`src/rtl/program_counter.sv`:
```
// Program counter register: holds the current instruction address and each
// rising edge either loads a jump target, increments by one, or holds.
module program_counter #(
    parameter int               WIDTH       = 16,
    parameter logic [WIDTH-1:0] RESET_VALUE = '0
) (
    input  logic             clk,
    input  logic             reset,
    input  logic             inc,
    input  logic             jump,
    input  logic [WIDTH-1:0] data,
    output logic [WIDTH-1:0] out
);

    // Jump outranks increment; the increment wraps modulo 2^WIDTH with no carry out.
    always_ff @(posedge clk or negedge reset) begin
        // NOTE: sequential state uses non-blocking assignments so every register
        // samples pre-edge values, independent of the order of the processes.
        if (!reset) begin
            out <= RESET_VALUE;
        end else if (jump) begin
            out <= data;
        end else if (inc) begin
            out <= out + WIDTH'(1);
        end
    end

endmodule

```
`config.mk`:
```
export PLATFORM = ihp-sg13g2
export DESIGN_NAME = program_counter
export DESIGN_NICKNAME = d
export VERILOG_FILES = /design/src/rtl/program_counter.sv
export SDC_FILE = /design/constraint.sdc
export NUM_CORES = 1
export LEC_CHECK = 0
export BUFFER_PORTS_ARGS = -buffer_cell sg13g2_buf_4
export CAP_MARGIN = 20
export CORE_AREA = 35 35 98 101
export CTS_CLUSTER_SIZE = 7
export DETAILED_ROUTE_END_ITERATION = 16
export DIE_AREA = 0 0 133 136
export PLACE_DENSITY = 0.64
export REMOVE_ABC_BUFFERS = 1
export SYNTH_ARGS = -nofsm -noshare
export SYNTH_HDL_FRONTEND = slang
export SYNTH_SLANG_ARGS = --single-unit
export TNS_END_PERCENT = 1
```
`constraint.sdc`:
```
create_clock -name clk -period 1.7 [get_ports clk]
set_clock_uncertainty 0.05 [all_clocks]
set_input_delay 0.17 -clock clk [delete_from_list [all_inputs] [get_ports clk]]
set_output_delay 0.17 -clock clk [all_outputs]
set_load 0.005 [all_outputs]
```
**Word-level counts from Yosys, hierarchy flattened**

Cells that the tools add are included.

- Output and inout port bits: 16
- Word-level logic and storage cells: 5
- Register bits after elaboration: 16

- Mux-type cells: 2
- Add/sub/neg operators: 1
- Reductions and logical operators: 1

Operator list:

| cell | count |
|---|---|
| 2-to-1 mux 16 bit | 2 |
| adder 16 x 1 -> 16 bit (second input constant) | 1 |
| nonzero test 2 bit | 1 |

**Longest topological paths before layout**

Gate-level depths: netlist of run 1.

- Depth in word-level cells: 3
- Mapped depth: 5
- Depth with buffers taken out: 4

**Worst setup path after synthesis of run 1**

No wires, ideal clock.

- Path kind: register -> register
- Start: register out[1]
- End: register out[15]
- Setup time: 0.120 ns
- Slack: 0.641 ns
- Stages on the path, launching flop included: 6
- Arrival: 0.889 ns
- Path buffers: 1
- Clock period less this slack: 1.059 ns
- Cell sequence: dfrbpq_1 > nand4_1 > buf_4 > or4_1 > or4_1 > nand3_1

- Longest elaborated chain between the ends: 3

Ends and longest elaborated chain:

| what | line | text |
|---|---|---|
| start: declaration | 12 | `output logic [WIDTH-1:0] out` |
| start signal: assignment | 22 | `out <= data;` |
| start signal: assignment | 24 | `out <= out + WIDTH'(1);` |
| adder 16 x 1 -> 16 bit | 24 |  |
| 2-to-1 mux 16 bit | 23 | `end else if (inc) begin` |
| 2-to-1 mux 16 bit | 21 | `end else if (jump) begin` |

No other way between the ends. The select of a mux whose other input is x is not followed.
A chain may end at the register's enable or synchronous reset.

**Worst setup path in the final report of run 1**

Same ends and word-level chain as after synthesis.

==> run_results.csv, run 1 <==
group,metric,value,unit
synthesis,ys_types,18,
critical_path,cpLargestDelayFamily,"simple AND/OR/NAND/NOR gates",
synthesis,syn-cell-area,1580,µm²
critical_path,cp_slowest_cell,"nand4_1",
critical_path,reg2reg_from,"out[1]$_DFFE_PN0P_",
power_and_ir_drop,leakage,117.6,nW
synthesis,yosys_register_bits,16,
clock_tree,postCtsSetupBuffers,0,
clock_tree,path_clk_slew,0.05,ns
final_layout,fillers,220,
power_and_ir_drop,swShare,18.93,%
sta,finalCritPeriodShare,79.24,%
final_layout,syn_to_final_growth,34.44,%
synthesis,ys_seq_area_share,49.60,%
clock_tree,cts.sinks,16,
floorplanning,die_area,18090,µm²
clock_tree,ctsResizeCount,0,
critical_path,cp_num_buf_inv,0,
global_routing,antenna_found_initial,0,
sta,maxSlewHeadroom,84.17,%
clock_tree,root_buffer,"buf_2",
sta,finalMaxSlewViolations,0,
floorplanning,nWellTaps,0,
floorplanning,io_pins,36,
clock_tree,cts_made_buffers,5,
route,wl_metal3,1.999,mm
sta,drv_fanout,0,
power_and_ir_drop,seq_power_share,68.3,%
synthesis,synth_warnings,1,
final_layout,antenna_cells,0,
clock_tree,htreeDepth,2,
synthesis,syn_avg_cell_area,16.64,µm²
route,wirelength_metal2,1.873,mm
critical_path,regToRegEndpoint,"out[15]$_DFFE_PN0P_",
placed_design,io_buffers,35,
power_and_ir_drop,irDropWorstVdd,3.185,mV
critical_path,crit_end,"out[15]$_DFFE_PN0P_",
route,vias_per_cell,5.578,
critical_path,cp_cell_sequence,"nand4_1 -> or4_1 -> or4_1 -> nand3_1",
floorplanning,core-area,3803,µm²
power_and_ir_drop,p_per_area,396.6,nW/µm²
critical_path,critPathLaunchType,"flip-flop",
placed_design,gp_congestion,0.5245,
final_layout,largest_reg_flops,16,
power_and_ir_drop,clkPwrFrac,16.5,%
critical_path,crit_start,"out[1]$_DFFE_PN0P_",
sta,setup_viol,0,
route,routed-via-count,753,
placed_design,pre_cts_ws,0.3650,ns
clock_tree,clk_path_buf_depth,2,
sta,holdWs,0.09129,ns
sta,post-route-min-period,1.347,ns
route,drcViolationCount,0,
final_layout,fin_util,55.87,%
sta,setup_slack,0.3529,ns
worst_hold_path,hold_class,"input pin to flip-flop",
route,ant_nets,0,
outcome,status,"complete, no violations",
route,drtIter0Drc,16,
global_routing,grtUsageTotal,3.039,%
final_layout,regArea,783.8,µm²
route,metal4_length,6,µm
route,wl,3.878,mm
critical_path,rrSetupSlack,0.35,ns
floorplanning,start_util,41.56,%
power_and_ir_drop,internal_power,0.0006830,W
global_routing,grt_pass1_vias,829,
route,firstDrtPassIters,4,
synthesis,synthesis.instances,95,
sta,fin_setup_tns,0,ns
sta,rsz0062_at_grt,"no",
clock_tree,cts_hold_buf,0,
clock_tree,insertion_delay,0.19,ns
floorplanning,fp.dieW,133,µm
final_layout,fin_nets,157,
critical_path,end_kind,"flip-flop",
final_layout,drive_above_1_share,29.63,%
floorplanning,die_height,136,µm
floorplanning,rows,16,
critical_path,slowest_delay,0.38,ns
final_layout,multi_input_area,733.0,µm²
critical_path,worst_ep_arrival_time,1.36,ns
placed_design,dpl.hpwl,3.306,mm
global_routing,grt_overflow,0,
sta,tightest_slew,0.3970,ns
critical_path,crit_path_frequent_cell,"or4_1",
critical_path,cp_num_cells,4,
route,dr.max_layer_used,"Metal4",
clock_tree,cts_tree,"done",
global_routing,grt_pass1_wl,5.738,mm
sta,hold_viol,0,
critical_path,critPathKind,"flip-flop to flip-flop",
route,post_drt_wl_per_cell,28.73,µm
power_and_ir_drop,p_sw,0.0001596,W
critical_path,required,1.72,ns
critical_path,reg2reg_depth,4,
critical_path,worstPathMaxFanout,8,
global_routing,grt_max_degree,9,
final_layout,top_regs,"out: 16 flops",
power_and_ir_drop,pwr-share-comb,15.3,%
final_layout,top_register,"out",
run,drv_cap,0,
sta,timing.fmax,742.3,MHz
cell usage after synthesis, drive strengths merged:
cell,count,area share (%)
or4,2,1.8
nor3,2,1.1
nand2,18,8.3
nand3,6,3.4
xnor2,8,7.3
mux2,1,1.1
nor2b,1,0.57
xor2,7,6.4
dfrbpq,16,50
nor2,1,0.46
buf,6,3.3
inv,2,0.69
nand4,5,3.4
and4,1,0.92
o21ai,15,8.6
nor4,4,2.8
metal layers:
layer / GRT usage (%) / vias up
Metal5: 0 / -
Metal4: 0 / 0
Metal3: 5.746 / 2
Metal2: 6.466 / 326
Metal1: - / 425
tightest hold or removal path: stages:
cell and delay, ns:
buf_4 0.06, nand2_1 0.04, o21ai_1 0.04
how the worst min path moves through the flow:
stage	slack, ns	cells past startpoint	start	endpoint
CTS	0.09	3	data[10]	out[10]$_DFFE_PN0P_
global placement	0.28	3	data[14]	out[14]$_DFFE_PN0P_
finish	0.09	3	data[10]	out[10]$_DFFE_PN0P_
global route	0.08	3	data[10]	out[10]$_DFFE_PN0P_
floorplan	0.20	1	jump	out[0]$_DFFE_PN0P_
detailed placement	0.29	3	data[14]	out[14]$_DFFE_PN0P_
through the flow:
step | power (W) | cells | instance area, µm²
floorplan | 0.0006145 | 89 | 1528
global placement | 0.0007107 | 130 | 2079
detailed placement | 0.0007139 | 130 | 2079
CTS | 0.0008509 | 135 | 2125
global route | 0.0008757 | 135 | 2125
finish | 0.0008427 | 135 | 2125
placed cells by master (no fill, tap or decap), drive strengths merged:
cell / count
buf: 46
nand2: 18
dfrbpq: 16
o21ai: 15
xnor2: 8
xor2: 7
nand3: 6
nand4: 5
nor4: 4
inv: 2
or4: 2
nor3: 2
and4: 1
mux2: 1
nor2b: 1
nor2: 1
power by group through the flow:
stage / logic [W] / clock network, W / registers [W]
2_1_floorplan: 0.0000395 / 0 / 0.000575
3_3_place_gp: 0.000131 / 0 / 0.000580
3_5_place_dp: 0.000132 / 0 / 0.000582
4_1_cts: 0.000133 / 0.000142 / 0.000576
5_1_grt: 0.000144 / 0.000154 / 0.000578
6_report: 0.000129 / 0.000139 / 0.000575
logic make-up (layout without fill, tap and decap cells):
family          count (synthesis)  in the layout  share of synthesized area (%)
simple gates                   40             40                          22.85
flops                          16             16                          49.60
compound gates                 15             15                          8.611
xor+xnor                       15             15                          13.78
buf+inv                         8             48                          4.018
mux                             1              1                          1.148
layout make-up:
class / instances / area share, %
Inverter: 2 / 0.5124
Timing Repair Buffer: 41 / 25.96
Multi-Input combinational cell: 71 / 34.50
Clock buffer: 5 / 2.135
Sequential cell: 16 / 36.89
Note: power is estimated with default switching activity, not from simulation.
==> run 2: changes to the inputs <==
Clock period 1.7 ns to 1.3 ns, I/O delays scaled along.
==> run 2 against run 1 <==
  * Via count increased by 7.0%
  * Worst hold slack worse by 0.033 ns
  * Sequential share of layout area is 0.74 points lower
  * Flip-flop and latch count unchanged
  * Critical path type unchanged
  * Core utilization grew 1.1 points
  * Highest routed layer unchanged
  * First-iteration DRC count up 130%
  * Non-clock buffer count is 5 higher
  * Critical endpoint is now out[12]$_DFFE_PN0P_
  * Final cell count is 3.7% higher
  * Worst setup slack got worse by 0.25 ns
==> run_results.csv, run 2 (synthesized netlist as in run 1, its figures left out) <==
group,metric,value,unit
clock_tree,cts.sinks,16,
floorplanning,fp.dieW,133,µm
final_layout,fin_nets,162,
route,post_drt_wl_per_cell,28.08,µm
clock_tree,cts_tree,"done",
critical_path,crit_start,"out[1]$_DFFE_PN0P_",
critical_path,reg2reg_from,"out[1]$_DFFE_PN0P_",
global_routing,grt_overflow,0,
global_routing,grt_pass1_vias,822,
power_and_ir_drop,p_sw,0.0002023,W
power_and_ir_drop,leakage,115.1,nW
sta,maxSlewHeadroom,90.74,%
critical_path,worstPathMaxFanout,5,
critical_path,critPathKind,"flip-flop to flip-flop",
sta,post-route-min-period,1.196,ns
clock_tree,insertion_delay,0.18,ns
floorplanning,io_pins,36,
sta,hold_viol,0,
global_routing,grt_pass1_wl,5.716,mm
floorplanning,die_area,18090,µm²
global_routing,antenna_found_initial,0,
power_and_ir_drop,swShare,18.41,%
critical_path,end_kind,"flip-flop",
clock_tree,root_buffer,"buf_2",
placed_design,gp_congestion,0.5241,
placed_design,io_buffers,35,
power_and_ir_drop,total_power,0.001099,W
floorplanning,rows,16,
clock_tree,htreeDepth,2,
floorplanning,die_height,136,µm
power_and_ir_drop,pwr-share-comb,16.1,%
sta,holdWs,0.05809,ns
final_layout,stdcell_area,2168,µm²
placed_design,dpl.hpwl,3.352,mm
sta,timing.fmax,835.8,MHz
clock_tree,clk_path_buf_depth,2,
placed_design,dpl-instance-area,2108,µm²
sta,setup_viol,0,
run,drv_cap,0,
final_layout,drive_above_1_share,29.29,%
final_layout,top_regs,"out: 16 flops",
critical_path,required,1.31,ns
route,routed-via-count,806,
route,ant_nets,0,
critical_path,worst_ep_arrival_time,1.21,ns
sta,fin_setup_tns,0,ns
sta,rsz0062_at_grt,"no",
sta,drv_fanout,0,
outcome,status,"complete, no violations",
final_layout,top_register,"out",
final_layout,antenna_cells,0,
route,drtIter0Drc,36,
sta,tightest_slew,0.2321,ns
floorplanning,nWellTaps,0,
final_layout,mostFrequentLayoutCells,"buf_4 (36), nand2_1 (18), dfrbpq_1 (16), o21ai_1 (15), buf_1 (10)",
final_layout,mostFrequentLayoutCell,"buf_4",
route,firstDrtPassIters,4,
power_and_ir_drop,irDropWorstVdd,3.398,mV
critical_path,critPathLaunchType,"flip-flop",
route,vias_per_cell,5.757,
power_and_ir_drop,p_per_area,506.8,nW/µm²
power_and_ir_drop,internal_power,0.0008965,W
sta,finalMaxSlewViolations,0,
final_layout,syn_to_final_growth,37.20,%
global_routing,grt_max_degree,9,
clock_tree,cts_made_buffers,5,
sta,finalCritPeriodShare,92.04,%
worst_hold_path,hp-start,"data[10]",
power_and_ir_drop,seq_power_share,68.1,%
floorplanning,core-area,3803,µm²
worst_hold_path,hold_class,"input pin to flip-flop",
clock_tree,path_clk_slew,0.05,ns
floorplanning,start_util,41.56,%
route,drcViolationCount,0,
global_routing,grtUsageTotal,3.039,%
final_layout,largest_reg_flops,16,
power_and_ir_drop,clkPwrFrac,15.9,%
route,wl,3.931,mm
## run 2: repair_timing
item	4_1_cts	5_1_grt
setup buffers	0	1
setup endpoints to repair	0	1
gates resized for setup	0	0
hold buffers	0	0
## run 2: worst paths after layout
path	end	slack, ns	depth (start not counted)
worst max register to register	out[12]$_DFFE_PN0P_	0.10	5
worst max-delay path	out[12]$_DFFE_PN0P_	0.10	5
min in group asynchronous	out[14]$_DFFE_PN0P_	0.07	1
worst min register to register	out[14]$_DFFE_PN0P_	0.32	2
max in group asynchronous	out[15]$_DFFE_PN0P_	0.83	2
worst min-delay path	out[10]$_DFFE_PN0P_	0.06	3
## run 2: cell type report
cell class                 instances  area [µm²]
clock buffer                       5       45.36
inverter                           2       10.89
sequential                        16       783.8
multi-input combinational         71       733.0
fill                             219        1635
timing repair buffer              46       595.1
## run 2: routing by layer
metal / global-route usage (%) / up-vias / wire, µm
Metal5: 0 / - / 0
Metal4: 0 / 0 / 53
Metal3: 5.941 / 13 / 2082
Metal2: 6.212 / 359 / 1795
Metal1: - / 434 / -
## run 2: stage by stage
| step | utilization, % | std cells | setup WS, ns |
|---|---|---|---|
| 2_1_floorplan | - | 89 | 0.1258 |
| 3_3_place_gp | 55.44 | 134 | 0.1650 |
| 3_5_place_dp | 55.44 | 134 | 0.1210 |
| 4_1_cts | 56.63 | 139 | 0.1063 |
| 5_1_grt | 57.01 | 140 | 0.004053 |
| 6_report | 57.01 | 140 | 0.1035 |
## run 2: worst max-delay path, cell delays in order (launching register included)
cell	delay, ns
dfrbpq_1	0.24
nand4_1	0.22
buf_1	0.16
nor4_1	0.20
xnor2_1	0.14
o21ai_1	0.07
## run 2: power groups by stage
stage	clock network, W	registers [W]	logic (W)
6_report	0.000174	0.000748	0.000177
5_1_grt	0.000199	0.000753	0.000195
4_1_cts	0.000182	0.000749	0.000181
3_5_place_dp	0	0.000757	0.000180
3_3_place_gp	0	0.000755	0.000178
2_1_floorplan	0	0.000752	0.0000517
==> run 3: changes to the inputs <==
Settings changed: CTS_BUF_LIST set to sg13g2_buf_8.
==> run 3 against run 2 <==
  * Worst hold slack better by 0.048 ns
  * Sequential power hardly changed
  * Flip-flop and latch count did not move
  * Cell area is 2.7% higher
  * Worst setup slack improved by 0.014 ns
  * Power increased by 22%
  * Combinational power about the same
  * First-iteration DRC count is 25% lower
  * Wire length hardly changed
  * Core utilization grew 1.5 points
  * Global-route usage is the same
  * Largest cell class unchanged
==> run_results.csv, run 3 (synthesized netlist as in run 1, its figures left out) <==
group,metric,value,unit
final_layout,regArea,783.8,µm²
clock_tree,cts.sinks,16,
worst_hold_path,hold_class,"input pin to flip-flop",
global_routing,antenna_found_initial,0,
final_layout,antenna_cells,0,
clock_tree,ctsResizeCount,0,
floorplanning,start_util,41.56,%
critical_path,rrSetupSlack,0.12,ns
critical_path,slowest_delay,0.23,ns
power_and_ir_drop,leakage,113.8,nW
sta,fin_setup_tns,0,ns
critical_path,cp_num_buf_inv,1,
critical_path,worstPathMaxFanout,5,
critical_path,cpLargestDelayFamily,"simple AND/OR/NAND/NOR gates",
final_layout,largest_reg_flops,16,
route,firstDrtPassIters,4,
route,drcViolationCount,0,
final_layout,final_cells,139,
sta,tightest_slew,0.2330,ns
worst_hold_path,hold_path_end,"out[8]$_DFFE_PN0P_",
clock_tree,cts_hold_buf,0,
route,ant_nets,0,
power_and_ir_drop,total_power,0.001337,W
clock_tree,cts_made_buffers,5,
final_layout,mostFrequentLayoutCell,"buf_4",
global_routing,grt_overflow,0,
sta,maxSlewHeadroom,90.71,%
floorplanning,rows,16,
power_and_ir_drop,p_sw,0.0002310,W
route,vias_per_cell,5.827,
clock_tree,cts_tree,"done",
floorplanning,die_area,18090,µm²
clock_tree,root_buffer,"buf_8",
floorplanning,fp.dieW,133,µm
final_layout,drive_above_1_share,28.78,%
final_layout,syn_to_final_growth,40.87,%
power_and_ir_drop,p_per_area,600.4,nW/µm²
placed_design,dpl.hpwl,3.352,mm
power_and_ir_drop,internal_power,0.001106,W
critical_path,regToRegEndpoint,"out[12]$_DFFE_PN0P_",
worst_hold_path,min_path_cells,3,
power_and_ir_drop,pwr-share-comb,13.2,%
floorplanning,core-area,3803,µm²
final_layout,top_regs,"out: 16 flops",
placed_design,io_buffers,35,
sta,finalMaxSlewViolations,0,
final_layout,fin_nets,161,
final_layout,stdcell_area,2226,µm²
run,drv_cap,0,
sta,finalCritPeriodShare,90.94,%
sta,hold_viol,0,
sta,holdWs,0.1057,ns
critical_path,reg2reg_depth,5,
route,drtIter0Drc,27,
clock_tree,postCtsSetupBuffers,0,
route,wl,3.928,mm
sta,post-route-min-period,1.182,ns
sta,timing.fmax,845.9,MHz
critical_path,cp_cell_sequence,"nand4_1 -> buf_1 -> nor4_1 -> xnor2_1 -> o21ai_1",
placed_design,dpl-instance-area,2108,µm²
final_layout,top_register,"out",
placed_design,gp_congestion,0.5241,
critical_path,reg2reg_from,"out[1]$_DFFE_PN0P_",
power_and_ir_drop,irDropWorstVdd,3.412,mV
clock_tree,htreeDepth,2,
worst_hold_path,hp-start,"data[8]",
global_routing,grt_pass1_wl,5.724,mm
sta,rsz0062_at_grt,"no",
floorplanning,io_pins,36,
final_layout,fillers,211,
critical_path,cp_slowest_cell,"dfrbpq_1",
floorplanning,die_height,136,µm
route,post_drt_wl_per_cell,28.26,µm
clock_tree,insertion_delay,0.14,ns
global_routing,grt_max_degree,9,
global_routing,grt_pass1_vias,817,
clock_tree,path_clk_slew,0.02,ns
placed_design,place_inst,134,
floorplanning,nWellTaps,0,
outcome,status,"complete, no violations",
critical_path,critPathKind,"flip-flop to flip-flop",
final_layout,multi_input_area,733.0,µm²
final_layout,mostFrequentLayoutCells,"buf_4 (35), nand2_1 (18), dfrbpq_1 (16), o21ai_1 (15), buf_1 (10)",
critical_path,worst_ep_arrival_time,1.15,ns
critical_path,required,1.27,ns
critical_path,end_kind,"flip-flop",
sta,setup_viol,0,
power_and_ir_drop,swShare,17.28,%
clock_tree,clk_path_buf_depth,2,
power_and_ir_drop,clkPwrFrac,30.6,%
critical_path,critPathLaunchType,"flip-flop",
sta,drv_fanout,0,
global_routing,grtUsageTotal,3.039,%
power_and_ir_drop,seq_power_share,56.2,%
route,routed-via-count,810,
-- run 3: changes by cell type in the layout (fill, tap and decap cells not counted), sizes merged --
cell | previous run | this run
buf | 51 | 50
-- run 3: stage by stage --
step | utilization (%) | worst slack (ns)
after detailed placement | 55.44 | 0.1210
after global placement | 55.44 | 0.1650
after global routing | 58.54 | 0.007205
after CTS | 58.54 | 0.1202
final | 58.54 | 0.1178
after floorplan | - | 0.1258
-- run 3: area by class of cell --
class	instances	area share, %
inverter	2	0.4890
timing repair buffer	45	26.08
multi-input combinational	71	32.93
clock buffer	5	5.297
sequential	16	35.21
-- run 3: worst min-delay path, cell delays in order --
cell and delay (ns):
buf_4 0.06, nand2_1 0.04, o21ai_1 0.04
-- run 3: worst max-delay path by stage --
stage / endpoint / slack, ns / depth (start not counted) / from
after floorplan: out[15]$_DFFE_PN0P_ / 0.13 / 4 / out[1]$_DFFE_PN0P_
after global placement: out[12]$_DFFE_PN0P_ / 0.16 / 5 / out[0]$_DFFE_PN0P_
after detailed placement: out[12]$_DFFE_PN0P_ / 0.12 / 5 / out[5]$_DFFE_PN0P_
after CTS: out[12]$_DFFE_PN0P_ / 0.12 / 5 / out[1]$_DFFE_PN0P_
after global routing: out[12]$_DFFE_PN0P_ / 0.007 / 5 / out[5]$_DFFE_PN0P_
final: out[12]$_DFFE_PN0P_ / 0.12 / 5 / out[1]$_DFFE_PN0P_
-- run 3: power by group through the flow --
stage	Sequential, W	Clock (W)	Combinational (W)
after global placement	0.000755	0	0.000178
after CTS	0.000753	0.000417	0.000181
final	0.000751	0.000409	0.000176
after floorplan	0.000752	0	0.0000517
after detailed placement	0.000757	0	0.000180
after global routing	0.000757	0.000436	0.000194
-- run 3: routing by layer --
| metal | wire length (µm) | up-vias | GRT usage [%] |
|---|---|---|---|
| Metal1 | - | 434 | - |
| Metal2 | 1838 | 367 | 6.415 |
| Metal3 | 2058 | 9 | 5.785 |
| Metal4 | 32 | 0 | 0 |
| Metal5 | 0 | - | 0 |
